File: src/rtl/approx_err_pkg.sv
// Shared types and constants for the approximate-adder error monitor.
// The LFSR step is the right-shifting Galois form of x^32+x^22+x^2+x+1.
package approx_err_pkg;

   typedef enum logic [1:0] {
      S_IDLE,
      S_RUN,
      S_DRAIN,
      S_DONE
   } state_e;

   localparam logic [31:0] LFSR_POLY = 32'h8020_0003;
   localparam int          LAT_MAX   = 7;
   localparam int          DRAIN_W   = $clog2(LAT_MAX + 1);

   function automatic logic [31:0] lfsr_next(input logic [31:0] s);
      return s[0] ? ((s >> 1) ^ LFSR_POLY) : (s >> 1);
   endfunction

endpackage

File: src/rtl/lfsr32_gen.sv
// 32-bit Galois LFSR with synchronous seed load; a zero seed becomes 1 so
// the register can never lock up.
module lfsr32_gen
   import approx_err_pkg::*;
#(
   parameter int OUT_W = 32
) (
   input  logic             clk,
   input  logic             rst,
   input  logic [31:0]      seed,
   input  logic             load,
   input  logic             step,
   output logic [OUT_W-1:0] q
);

   logic [31:0] seed_nz;
   logic [31:0] state_q;

   assign seed_nz = (seed == 32'h0) ? 32'h1 : seed;

   always_ff @(posedge clk) begin
      if (rst || load)
         state_q <= seed_nz;
      else if (step)
         state_q <= lfsr_next(state_q);
   end

   assign q = state_q[OUT_W-1:0];

endmodule

File: src/rtl/approx_adder_error_monitor.sv
// Drives pseudo-random operands into an approximate adder, realigns the exact
// sum with the returned sum and accumulates raw error statistics.
module approx_adder_error_monitor
   import approx_err_pkg::*;
#(
   parameter int          N      = 16,
   parameter int          CNT_W  = 32,
   parameter int          ACC_W  = 48,
   parameter int          LAT    = 0,
   parameter logic [31:0] SEED_A = 32'h1,
   parameter logic [31:0] SEED_B = 32'h2
) (
   input  logic             clk,
   input  logic             rst,
   input  logic             start,
   input  logic [CNT_W-1:0] num_tests,
   output logic [N-1:0]     op_a,
   output logic [N-1:0]     op_b,
   input  logic [N-1:0]     dut_sum,
   output logic             busy,
   output logic             done,
   output logic [CNT_W-1:0] err_count,
   output logic [ACC_W-1:0] sum_ed,
   output logic [N-1:0]     max_ed,
   output logic [CNT_W-1:0] zero_count
);

   state_e             state_q, state_d;
   logic [CNT_W-1:0]   num_q, cnt_q;
   logic [DRAIN_W-1:0] drain_q;
   logic [N-1:0]       hold_a_q, hold_b_q;
   logic [N-1:0]       lfsr_a, lfsr_b;
   logic               launch, iss_vld;
   logic [N-1:0]       exact;
   logic               al_vld;
   logic [N-1:0]       al_ex;
   logic [N-1:0]       ed;
   logic [ACC_W:0]     sum_ext;
   logic [CNT_W-1:0]   err_q, zero_q;
   logic [ACC_W-1:0]   sum_q, sum_d;
   logic [N-1:0]       max_q;

   lfsr32_gen #(.OUT_W(N)) u_lfsr_a (
      .clk(clk), .rst(rst), .seed(SEED_A), .load(launch), .step(iss_vld), .q(lfsr_a)
   );
   lfsr32_gen #(.OUT_W(N)) u_lfsr_b (
      .clk(clk), .rst(rst), .seed(SEED_B), .load(launch), .step(iss_vld), .q(lfsr_b)
   );

   always_ff @(posedge clk) begin
      if (rst) state_q <= S_IDLE;
      else     state_q <= state_d;
   end

   always_comb begin
      state_d = state_q;
      launch  = 1'b0;
      unique case (state_q)
         S_IDLE, S_DONE: begin
            if (start) begin
               launch  = 1'b1;
               state_d = (num_tests == '0) ? S_DONE : S_RUN;
            end
         end
         S_RUN: begin
            if (cnt_q == num_q - CNT_W'(1))
               state_d = (LAT == 0) ? S_DONE : S_DRAIN;
         end
         S_DRAIN: begin
            if (drain_q == DRAIN_W'(LAT - 1))
               state_d = S_DONE;
         end
         default: state_d = S_IDLE;
      endcase
   end

   assign iss_vld = (state_q == S_RUN);
   assign busy    = (state_q == S_RUN) || (state_q == S_DRAIN);
   assign done    = (state_q == S_DONE);

   // Outside RUN the operands freeze on the last issued pair.
   assign op_a  = iss_vld ? lfsr_a : hold_a_q;
   assign op_b  = iss_vld ? lfsr_b : hold_b_q;
   assign exact = op_a + op_b;

   always_ff @(posedge clk) begin
      if (rst) begin
         num_q    <= '0;
         cnt_q    <= '0;
         drain_q  <= '0;
         hold_a_q <= '0;
         hold_b_q <= '0;
      end else begin
         if (launch) begin
            num_q <= num_tests;
            cnt_q <= '0;
         end
         if (iss_vld) begin
            cnt_q    <= cnt_q + CNT_W'(1);
            hold_a_q <= lfsr_a;
            hold_b_q <= lfsr_b;
         end
         drain_q <= (state_q == S_DRAIN) ? drain_q + DRAIN_W'(1) : '0;
      end
   end

   // Exact sum travels LAT stages so it meets the DUT's answer for the same pair.
   if (LAT == 0) begin : g_nopipe
      assign al_vld = iss_vld;
      assign al_ex  = exact;
   end else begin : g_pipe
      logic [LAT-1:0]        vld_pipe_q;
      logic [LAT-1:0][N-1:0] ex_pipe_q;

      always_ff @(posedge clk) begin
         if (rst || launch) begin
            vld_pipe_q <= '0;
         end else begin
            vld_pipe_q[0] <= iss_vld;
            for (int i = 1; i < LAT; i++) vld_pipe_q[i] <= vld_pipe_q[i-1];
         end
      end

      always_ff @(posedge clk) begin
         ex_pipe_q[0] <= exact;
         for (int i = 1; i < LAT; i++) ex_pipe_q[i] <= ex_pipe_q[i-1];
      end

      assign al_vld = vld_pipe_q[LAT-1];
      assign al_ex  = ex_pipe_q[LAT-1];
   end

   assign ed      = (dut_sum > al_ex) ? dut_sum - al_ex : al_ex - dut_sum;
   assign sum_ext = {1'b0, sum_q} + (ACC_W+1)'(ed);
   assign sum_d   = sum_ext[ACC_W] ? '1 : sum_ext[ACC_W-1:0];

   always_ff @(posedge clk) begin
      if (rst || launch) begin
         err_q  <= '0;
         zero_q <= '0;
         sum_q  <= '0;
         max_q  <= '0;
      end else if (al_vld) begin
         err_q  <= err_q + CNT_W'(ed != '0);
         zero_q <= zero_q + CNT_W'(al_ex == '0);
         sum_q  <= sum_d;
         if (ed > max_q) max_q <= ed;
      end
   end

   assign err_count  = err_q;
   assign zero_count = zero_q;
   assign sum_ed     = sum_q;
   assign max_ed     = max_q;

endmodule

File: config.mk
export PLATFORM = asap7
export DESIGN_NAME = approx_adder_error_monitor
export DESIGN_NICKNAME = d
export VERILOG_FILES = /design/src/rtl/approx_err_pkg.sv /design/src/rtl/lfsr32_gen.sv /design/src/rtl/approx_adder_error_monitor.sv
export SDC_FILE = /design/constraint.sdc
export NUM_CORES = 1
export LEC_CHECK = 0
export ABC_CLOCK_PERIOD_IN_PS = 980
export BUFFER_PORTS_ARGS = -buffer_cell BUFx2_ASAP7_75t_R
export CORE_MARGIN = 2
export CORE_UTILIZATION = 35
export CORNER = BC
export DETAILED_ROUTE_END_ITERATION = 8
export PLACE_DENSITY = 0.51
export SLEW_MARGIN = 20
export SYNTH_ARGS = -nofsm -noshare
export SYNTH_HDL_FRONTEND = slang
export SYNTH_SLANG_ARGS = --single-unit
File: constraint.sdc
# times in ps, capacitances in fF
create_clock -name clk -period 980 [get_ports clk]
set_input_delay 196 -clock clk [delete_from_list [all_inputs] [get_ports clk]]
set_output_delay 196 -clock clk [all_outputs]
set_load 5 [all_outputs]
# [After elaboration in Yosys (flattened, before gate mapping)]
# Cells that the tools add are included.
[word_totals] in_bits=51 word_cells=60 register_bits=293 output_inout_bits=162
[op_classes] muxes=15 n_bitwise=3 n_lt_le_gt_ge=2 eq_ne=8 reduce_logical=11 add_sub_neg=9
[op_table] cell="32-bit 2-to-1 mux" count=4
[op_table] cell="32-bit by 1-bit adder with 32-bit output" count=2
[op_table] cell="48-bit by 16-bit adder with 49-bit output" count=1
[op_table] cell="16-bit 2-to-1 mux" count=3
[op_table] cell="48-bit 2-to-1 mux" count=1
[op_table] cell="32-bit by 1-bit adder with 32-bit output (second input constant)" count=1
[op_table] cell="32-bit equality test" count=1
[op_table] cell="16-bit > comparator" count=2
[op_table] cell="32-bit zero test" count=1
[op_table] cell="16-bit subtractor" count=2
[op_table] cell="32-bit by 1-bit subtractor with 32-bit output (second input constant)" count=1
[op_table] cell="16-bit adder" count=1
[op_table] cell="16-bit zero test" count=1
[op_table] cell="16-bit nonzero test" count=1
[op_table] cell="2-bit 2-to-1 mux" count=4
[op_table] cell="3-bit inverter with 4-bit output" count=2
[op_table] cell="2-bit one-hot mux with 3 select lines" count=1
[op_table] cell="2-bit equality test (second input constant)" count=2
[op_table] cell="2-bit inequality test (second input constant)" count=2
[op_table] cell="2-bit OR reduction" count=2
[op_table] cell="3-bit by 1-bit adder with 3-bit output (second input constant)" count=1
[op_table] cell="3-bit equality test (second input constant)" count=1
[op_table] cell="3-bit AND reduction" count=1
[op_table] cell="2-bit by 1-bit equality test with 1-bit output (second input constant)" count=1
[op_table] cell="7 further kinds" count=9

# [Longest topological paths before layout]
# Gate-level depths: netlist of the first run.
[depth] word_depth=7 ltp_mapped=33

# [Modules after synthesis]
# Synthesis of the first run repeated with hierarchy kept, for this count alone.
[unflattened] cells_unflattened=2613 hier_area_um2=310.437
[modules_own_cells] module="approx_adder_error_monitor" n_inst=1 seq_area_each_um2=66.776 cells_each=2207 area_per_inst_um2=262.644
[modules_own_cells] module="lfsr32_gen" n_inst=2 seq_area_each_um2=9.331 cells_each=203 area_per_inst_um2=23.897

# [Worst setup path after synthesis of the first run]
# No wires, ideal clock.
[synth_timing] kind="reg2reg" from="register state_q[0]" to="register sum_q[29] (netlist: sum_ed[29])" path_stages_with_launch=28 path_buffers=4 required_time_ps=964.9 setup_ps=15.1 period_less_slack_ps=732.6 arrival_ps=717.5 setup_slack_ps=247.4 cell_sequence="DFFHQNx1 > INVx3 > BUFx3 > BUFx2 > AO21x1 > NAND2x1 > FAx1 > INVx1 > FAx1 > INVx1 > MAJx2 > MAJx2 > MAJx2 > AO211x2 > AO211x2 > AO21x1 > AO21x2 > BUFx2 > BUFx2 > AOI211x1 > OA21x2 > OR4x1 > NAND2x1 > AOI211x1 > OA21x2 > OR5x1 > XNOR2x2 > OA21x2"
[synth_between] elab_chain_cells=7 elab_cells_between_ends=15 classes_between="add/sub (4); order compare (1); eq/ne (2); mux (5); reduce/logical (3)"
[synth_lines] element="start, declared" line_no="approx_adder_error_monitor.sv:28" source="state_e state_q, state_d;"
[synth_lines] element="start signal, assigned" line_no="approx_adder_error_monitor.sv:52" source="else state_q <= state_d;"
[synth_lines] element="2-bit by 1-bit equality test with 1-bit output" line_no="approx_adder_error_monitor.sv:77" source="assign iss_vld = (state_q == S_RUN);"
[synth_lines] element="16-bit 2-to-1 mux"
[synth_lines] element="16-bit adder" line_no="approx_adder_error_monitor.sv:84" source="assign exact = op_a + op_b;"
[synth_lines] element="16-bit subtractor or 16-bit > comparator (tied branches)" line_no="approx_adder_error_monitor.sv:133" source="assign ed = (dut_sum > al_ex) ? dut_sum - al_ex : al_ex - dut_sum;"
[synth_lines] element="16-bit 2-to-1 mux" line_no="approx_adder_error_monitor.sv:133"
[synth_lines] element="48-bit by 16-bit adder with 49-bit output" line_no="approx_adder_error_monitor.sv:134" source="assign sum_ext = {1'b0, sum_q} + (ACC_W+1)'(ed);"
[synth_lines] element="48-bit 2-to-1 mux" line_no="approx_adder_error_monitor.sv:135" source="assign sum_d = sum_ext[ACC_W] ? '1 : sum_ext[ACC_W-1:0];"
[synth_lines] element="end signal, assigned" line_no="approx_adder_error_monitor.sv:146" source="sum_q <= sum_d;"
[synth_lines] element="end, declared" line_no="approx_adder_error_monitor.sv:40" source="logic [ACC_W-1:0] sum_q, sum_d;"
# Several ways; a longest one is shown, not always the timed one.
# A chain may end at the register's enable or synchronous reset.

# [Worst setup path after layout of the first run]
[layout_timing] from="register state_q[0]" to="register max_q[2] (netlist: max_ed[2])"
[layout_between] elab_chain_cells=7 elab_cells_between_ends=15 classes_between="add/sub (3); order compare (2); eq/ne (2); mux (4); reduce/logical (4)"
[layout_lines] element="2-bit by 1-bit equality test with 1-bit output" line_no="approx_adder_error_monitor.sv:77"
[layout_lines] element="16-bit 2-to-1 mux"
[layout_lines] element="16-bit adder" line_no="approx_adder_error_monitor.sv:84"
[layout_lines] element="16-bit subtractor or 16-bit > comparator (tied branches)" line_no="approx_adder_error_monitor.sv:133"
[layout_lines] element="16-bit 2-to-1 mux" line_no="approx_adder_error_monitor.sv:133"
[layout_lines] element="16-bit > comparator" line_no="approx_adder_error_monitor.sv:147" source="if (ed > max_q) max_q <= ed;"
[layout_lines] element="2-bit AND reduction (no line)"
[layout_lines] element="end signal, assigned" line_no="approx_adder_error_monitor.sv:142" source="max_q <= '0;"
[layout_lines] element="end signal, assigned" line_no="approx_adder_error_monitor.sv:147"
[layout_lines] element="end, declared" line_no="approx_adder_error_monitor.sv:41" source="logic [N-1:0] max_q;"
# Several ways; a longest one is shown, not always the timed one.

==> impl_metrics.ini, run 1 <==
[clock_network]
cts_resized = 0
postCtsSetupBuffers = 0
clk_latency_ps = 74
clockRootBuffer = BUFx8
clk_path_buf_depth = 3
clkSlewWorstSetupHoldPaths_ps = 13
holdBufCountCts = 0
cts.sink_count = 293
cts_tree = built
numCtsBuffers = 19
h-tree-depth = 1

[synthesis]
syn_nets = 2551
synth_area_leader_cell = DFFHQNx1
syn_inst = 2494
syn_area_sq_um = 308
synth-seq-cells = 293
ys_top_cells_by_area = DFFHQNx1 28%, XNOR2x2 7.3%, AND3x1 5.1%
ys_seq_area_share_pct = 27.7
syn_avg_cell_area_sq_um = 0.124
synth_top_area_share_pct = 27.7
synth.distinct_cells = 48
ys_warn_count = 1

[drt]
drc_errors = 0
wl_per_cell_um = 2.78
drtAntennaViolNets = 0
vias = 23300
via_per_inst = 8.05
drtIter0Drc = 618
drt_pass1_iterations = 4
routed_wl_mm = 8.04

[floorplanning]
dieWidth_um = 33.7
fp.dieH_um = 33.7
dieArea_sq_mm = 0.00113
num_io_pins = 213
start_util_pct = 35.4
row_count = 109
core_area_sq_um = 871

[worst_setup_path]
cpPeakStageDelay_ps = 80
worstPathArrival_ps = 964
cp.buffers_inverters = 2
path_delay_family = compound AO/OA/AOI/OAI gates
cpMostUsedCell = AOI21x1
timing.rr.end = max_ed[2]
r2r_slack_ps = 76
crit_chain = INVx3, NAND2x2, AOI21x1, AND2x2, AND3x1, OA211x2, OR4x1, XNOR2x2, OR4x1, AOI21x1, OA21x2, AOI21x1, NAND2x1, XNOR2x2, OR5x1, NOR3x1, OAI21x1, AO221x1, INVx1, OA211x2
path_class = flop to flop
cpMaxStageDelayCell = DFFHQNx1
cp-start-kind = flop
ff2ff_path_depth = 20
crit_fanout = 41
cp-end-kind = flop
cp.required_ps = 1040
r2r_start = state_q[0]

[status]
status = finished, final reports clean

[timing]
maxSlewHeadroom_pct = 34.7
finalCritPeriodShare_pct = 92.2
fmax_ghz = 1.11
period_needed_ps = 904
setup_ws_ps = 76.1
setup_viol = 0
slew_viol_final = 0
fin_skew_ps = 9.36
tightest_slew_ps = 209
fin_setup_tns_ps = 0
rsz0062_at_grt = false
final_hold_viol_count = 0

[job]
drv_cap = 0

[hold_path]
hp-class = flop to flop
worstHoldStart = zero_count[17]
whs_path_depth = 1
hold_end = zero_count[17]

[grt]
grt_use_m2_pct = 20.6
gr-total-overflow = 0
m4_usage_pct = 2.54
grt_pass1_vias = 20600
grt_pass1_wl_mm = 12.0
track_usage_pct = 8.13
m3_usage_pct = 15.0
grt_max_degree = 97
top_usage_layer = M2

[cells_and_area]
final_nets = 2662
mostFrequentLayoutCells = 292 x DFFHQNx1, 251 x INVx1, 212 x BUFx2
final_cell_area_sq_um = 331
drive_gt1_share_pct = 37.1
nFillCells = 4272
syn_to_final_growth_pct = 7.60
final_common_cell = DFFHQNx1
diodes = 0
fin_util_pct = 38.1

[place]
hpwl_mm = 6.24
place_ws_ps = 90.5
dpl_cell_area_sq_um = 323
globalplace.congestion = 0.580
port_buffers = 212

[power]
power_mw = 1.77
vdd_drop_max_uv = 1840
leakage_nw = 218
power_density_mw_per_mm2 = 5330
-- sequential cells by signal (all words and copies together) (netlist names) --
signal	count
max_ed	16
err_count	32
hold_b_q	16
zero_count	32
sum_ed	48
hold_a_q	16
u_lfsr_b.state_q	32
num_q	32
u_lfsr_a.state_q	32
drain_q	3
state_q	2
cnt_q	32
-- cells in the mapped netlist (all sizes together) --
cell	instances
FA	6
XNOR2	142
OR4	84
AOI22	11
OA222	2
AND2	138
OR3	140
AND3	180
MAJ	40
BUF	133
AO221	21
OR2	86
AO21	143
XOR2	34
AO211	17
AOI21	75
OA21	89
OR5	32
DFFHQN	293
AOI211	56
AND4	33
OA22	10
AO32	9
NAND3	7
AND5	11
OAI22	5
AO22	8
NOR3	10
INV	254
NAND2	156
OA211	130
NOR2	54
OA31	7
AO31	7
OA33	3
OAI21	59
AOI221	9
-- power by group --
part / leakage, nW / switching (mW) / internal (mW)
Clock: 8.01 / 0.188 / 0.216
Combinational: 162 / 0.456 / 0.387
Sequential: 48.0 / 0.0315 / 0.488
-- area by class of cell --
class                   instances  area (sq um)  area share (%)
multi-input cells            1814           201            60.8
flip-flops and latches        293          85.5            25.8
repair buffers                223          16.8            5.08
inverters                     254          11.2            3.37
well taps                     273          7.96            2.40
clock buffers                  24          7.12            2.15
clock inverters                10          1.50           0.453
-- worst register-to-register path: cells and delay by family (launching register included) --
| family | cells | stage delay, ps |
|---|---|---|
| AO/OA/AOI/OAI | 8 | 337 |
| XOR/XNOR | 2 | 66 |
| buffers and inverters | 2 | 118 |
| flip-flops | 1 | 80 |
| AND/OR/NAND/NOR | 8 | 294 |
-- worst max-delay path by stage --
stage / from / end / slack (ps) / cells after the start
after detailed placement: state_q[0] / max_ed[2] / 90 / 20
after global placement: state_q[0] / sum_ed[21] / 102 / 22
final: state_q[0] / max_ed[2] / 76 / 20
after floorplan: state_q[0] / sum_ed[29] / 247 / 27
after global routing: state_q[0] / max_ed[2] / 45 / 20
after CTS: state_q[0] / max_ed[4] / 90 / 20
-- kinds of logic (layout without fill, tap and decap cells) --
| logic type | count (synthesis) | after routing | synth area share [%] |
|---|---|---|---|
| and+or+nand+nor | 931 | 931 | 27.8 |
| AOI/OAI and AO/OA | 661 | 661 | 26.3 |
| buffers and inverters | 387 | 511 | 6.90 |
| DFF | 293 | 293 | 27.7 |
| xor gates and xnor gates | 176 | 176 | 9.17 |
| adders and majority gates | 46 | 46 | 2.10 |
-- through the flow --
step           hold WS (ps)  std cells
2_1_floorplan          38.7       2494
3_5_place_dp           41.7       2856
4_1_cts                42.4       2890
3_3_place_gp           41.2       2856
6_report               41.8       2891
5_1_grt                43.7       2891
-- per-layer routing --
metal,vias to the layer above,wire [um],part of all wire [%]
M1,9059,-,-
M2,13000,3590,45
M3,1115,3560,44
M4,149,680,8.5
M5,0,212,2.6
M6,0,0,0
M7,-,0,0
No activity file was read; power rests on OpenSTA's default activity.
==> run 2, diff against run 1 <==
--- a/config.mk
+++ b/config.mk
@@ -12,6 +12,7 @@
 export CORNER = BC
 export DETAILED_ROUTE_END_ITERATION = 8
 export PLACE_DENSITY = 0.51
+export REMOVE_ABC_BUFFERS = 1
 export SLEW_MARGIN = 20
 export SYNTH_ARGS = -nofsm -noshare
 export SYNTH_HDL_FRONTEND = slang
==> run 2 against run 1 <==
Via count grew 0.14%. Combinational power shrank 0.6%. Total power shrank 0.51%. Sequential power is essentially flat. Global-route usage shrank 0.12 points. Hold slack lost 0.10 ps. Non-clock buffer count grew 5. Flip-flop and latch count is the same. Worst setup slack gained 79 ps. Final area grew 0.16%.
==> impl_metrics.ini, run 2 (synthesis results as in run 1) <==
[status]
status = finished, final reports clean

[place]
dpl_cell_area_sq_um = 323
globalplace.congestion = 0.582
hpwl_mm = 6.13
port_buffers = 212

[clock_network]
cts_tree = built
clk_path_buf_depth = 3
h-tree-depth = 1
numCtsBuffers = 19
cts_resized = 0
postCtsSetupBuffers = 0
clockRootBuffer = BUFx8
holdBufCountCts = 0
clkSlewWorstSetupHoldPaths_ps = 15
cts.sink_count = 293
clk_latency_ps = 75

[power]
p_sw_mw = 0.668
power_mw = 1.76
leakage_nw = 218
pwr-share-seq_pct = 29.6
p_clk_share_pct = 22.7
pwr-share-comb_pct = 47.7
swShare_pct = 38.0
vdd_drop_max_uv = 1600
internal_power_mw = 1.09
power_density_mw_per_mm2 = 5290

[hold_path]
hp-class = flop to flop
worstHoldStart = zero_count[17]

[timing]
maxSlewHeadroom_pct = 31.6
rsz0062_at_grt = false
final_hold_viol_count = 0
setup_viol = 0
fmax_ghz = 1.21
tightest_slew_ps = 219
fin_skew_ps = 11.0
slew_viol_final = 0
finalCritPeriodShare_pct = 84.2
period_needed_ps = 825

[drt]
drtIter0Drc = 566
drt_pass1_iterations = 4
vias = 23300
drc_errors = 0
routed_wl_mm = 7.92
drtAntennaViolNets = 0
wl_per_cell_um = 2.74
via_per_inst = 8.05

[floorplanning]
dieWidth_um = 33.7
start_util_pct = 35.4
num_io_pins = 213
dieArea_sq_mm = 0.00113
fp.dieH_um = 33.7
core_area_sq_um = 871
row_count = 109

[worst_setup_path]
cp-start-kind = flop
crit_fanout = 35
cp.required_ps = 1039
critPathLaunch = state_q[0]
worstPathArrival_ps = 884
path_class = flop to flop
r2r_start = state_q[0]
cp-end-kind = flop

[cells_and_area]
syn_to_final_growth_pct = 7.77
largest_reg_flops = 48
mostFrequentLayoutCells = 292 x DFFHQNx1, 251 x INVx1, 215 x BUFx2
final_common_cell = DFFHQNx1
final_cell_area_sq_um = 332
diodes = 0
final_nets = 2667
nFillCells = 4289
drive_gt1_share_pct = 37.2

[grt]
grt_pass1_vias = 21000
gr-total-overflow = 0
track_usage_pct = 8.01
grt_pass1_wl_mm = 11.9
grt_max_degree = 96

[job]
drv_cap = 0
==> run 2: final timing paths <==
kind	to	slack, ps	cells after the start
worst min register to register	zero_count[17]	42	1
worst max-delay path	max_ed[12]	155	20
worst max register to register	max_ed[12]	155	20
worst min-delay path	zero_count[17]	42	1
==> run 2: power by group through the flow <==
stage               Sequential, mW  Combinational (mW)  Clock (mW)
floorplan                    0.533               0.727           0
global placement             0.534               0.833           0
detailed placement           0.534               0.838           0
CTS                          0.520               0.839       0.406
global route                 0.520               0.874       0.419
finish                       0.519               0.838       0.399
==> run 2: final cells by class <==
cell class	count	area, sq um	area share [%]
clock inverter	7	1.72	0.518
timing repair buffer	228	17.1	5.16
sequential	293	85.5	25.7
tap	273	7.96	2.40
inverter	254	11.2	3.37
clock buffer	26	7.10	2.14
multi-input combinational	1814	201	60.7
==> run 2: through the flow <==
| step | hold WS, ps | worst slack (ps) | setup TNS [ps] | instances | util [%] |
|---|---|---|---|---|---|
| floorplan | 38.7 | -136 | -8700 | 2361 | - |
| global placement | 41.7 | 182 | 0 | 2862 | 37.1 |
| detailed placement | 41.6 | 173 | 0 | 2862 | 37.1 |
| CTS | 42.1 | 165 | 0 | 2895 | 38.1 |
| global route | 43.7 | 124 | 0 | 2895 | 38.1 |
| finish | 41.7 | 155 | 0 | 2895 | 38.1 |
==> run 2: worst max-delay path, stage by stage, from the launching register on <==
cell	delay, ps
DFFHQNx1	45
INVx3	25
NAND2x2	69
BUFx3	50
AOI21x1	27
OA211x2	36
OR4x1	41
XNOR2x2	33
OR4x1	38
AO21x1	33
AO21x2	42
BUFx3	37
AND3x1	20
OR4x1	37
XNOR2x2	24
OR5x1	34
NOR3x1	14
OAI21x1	9
AO221x1	51
INVx1	57
OA211x2	32
==> run 2: metal layers <==
metal	wire (um)	GRT usage, %	share of wire (%)
M2	3350	19.3	42
M3	3800	16.1	48
M4	517	1.61	6.5
M5	262	1.71	3.3
M6	0	0	0
M7	0	0	0
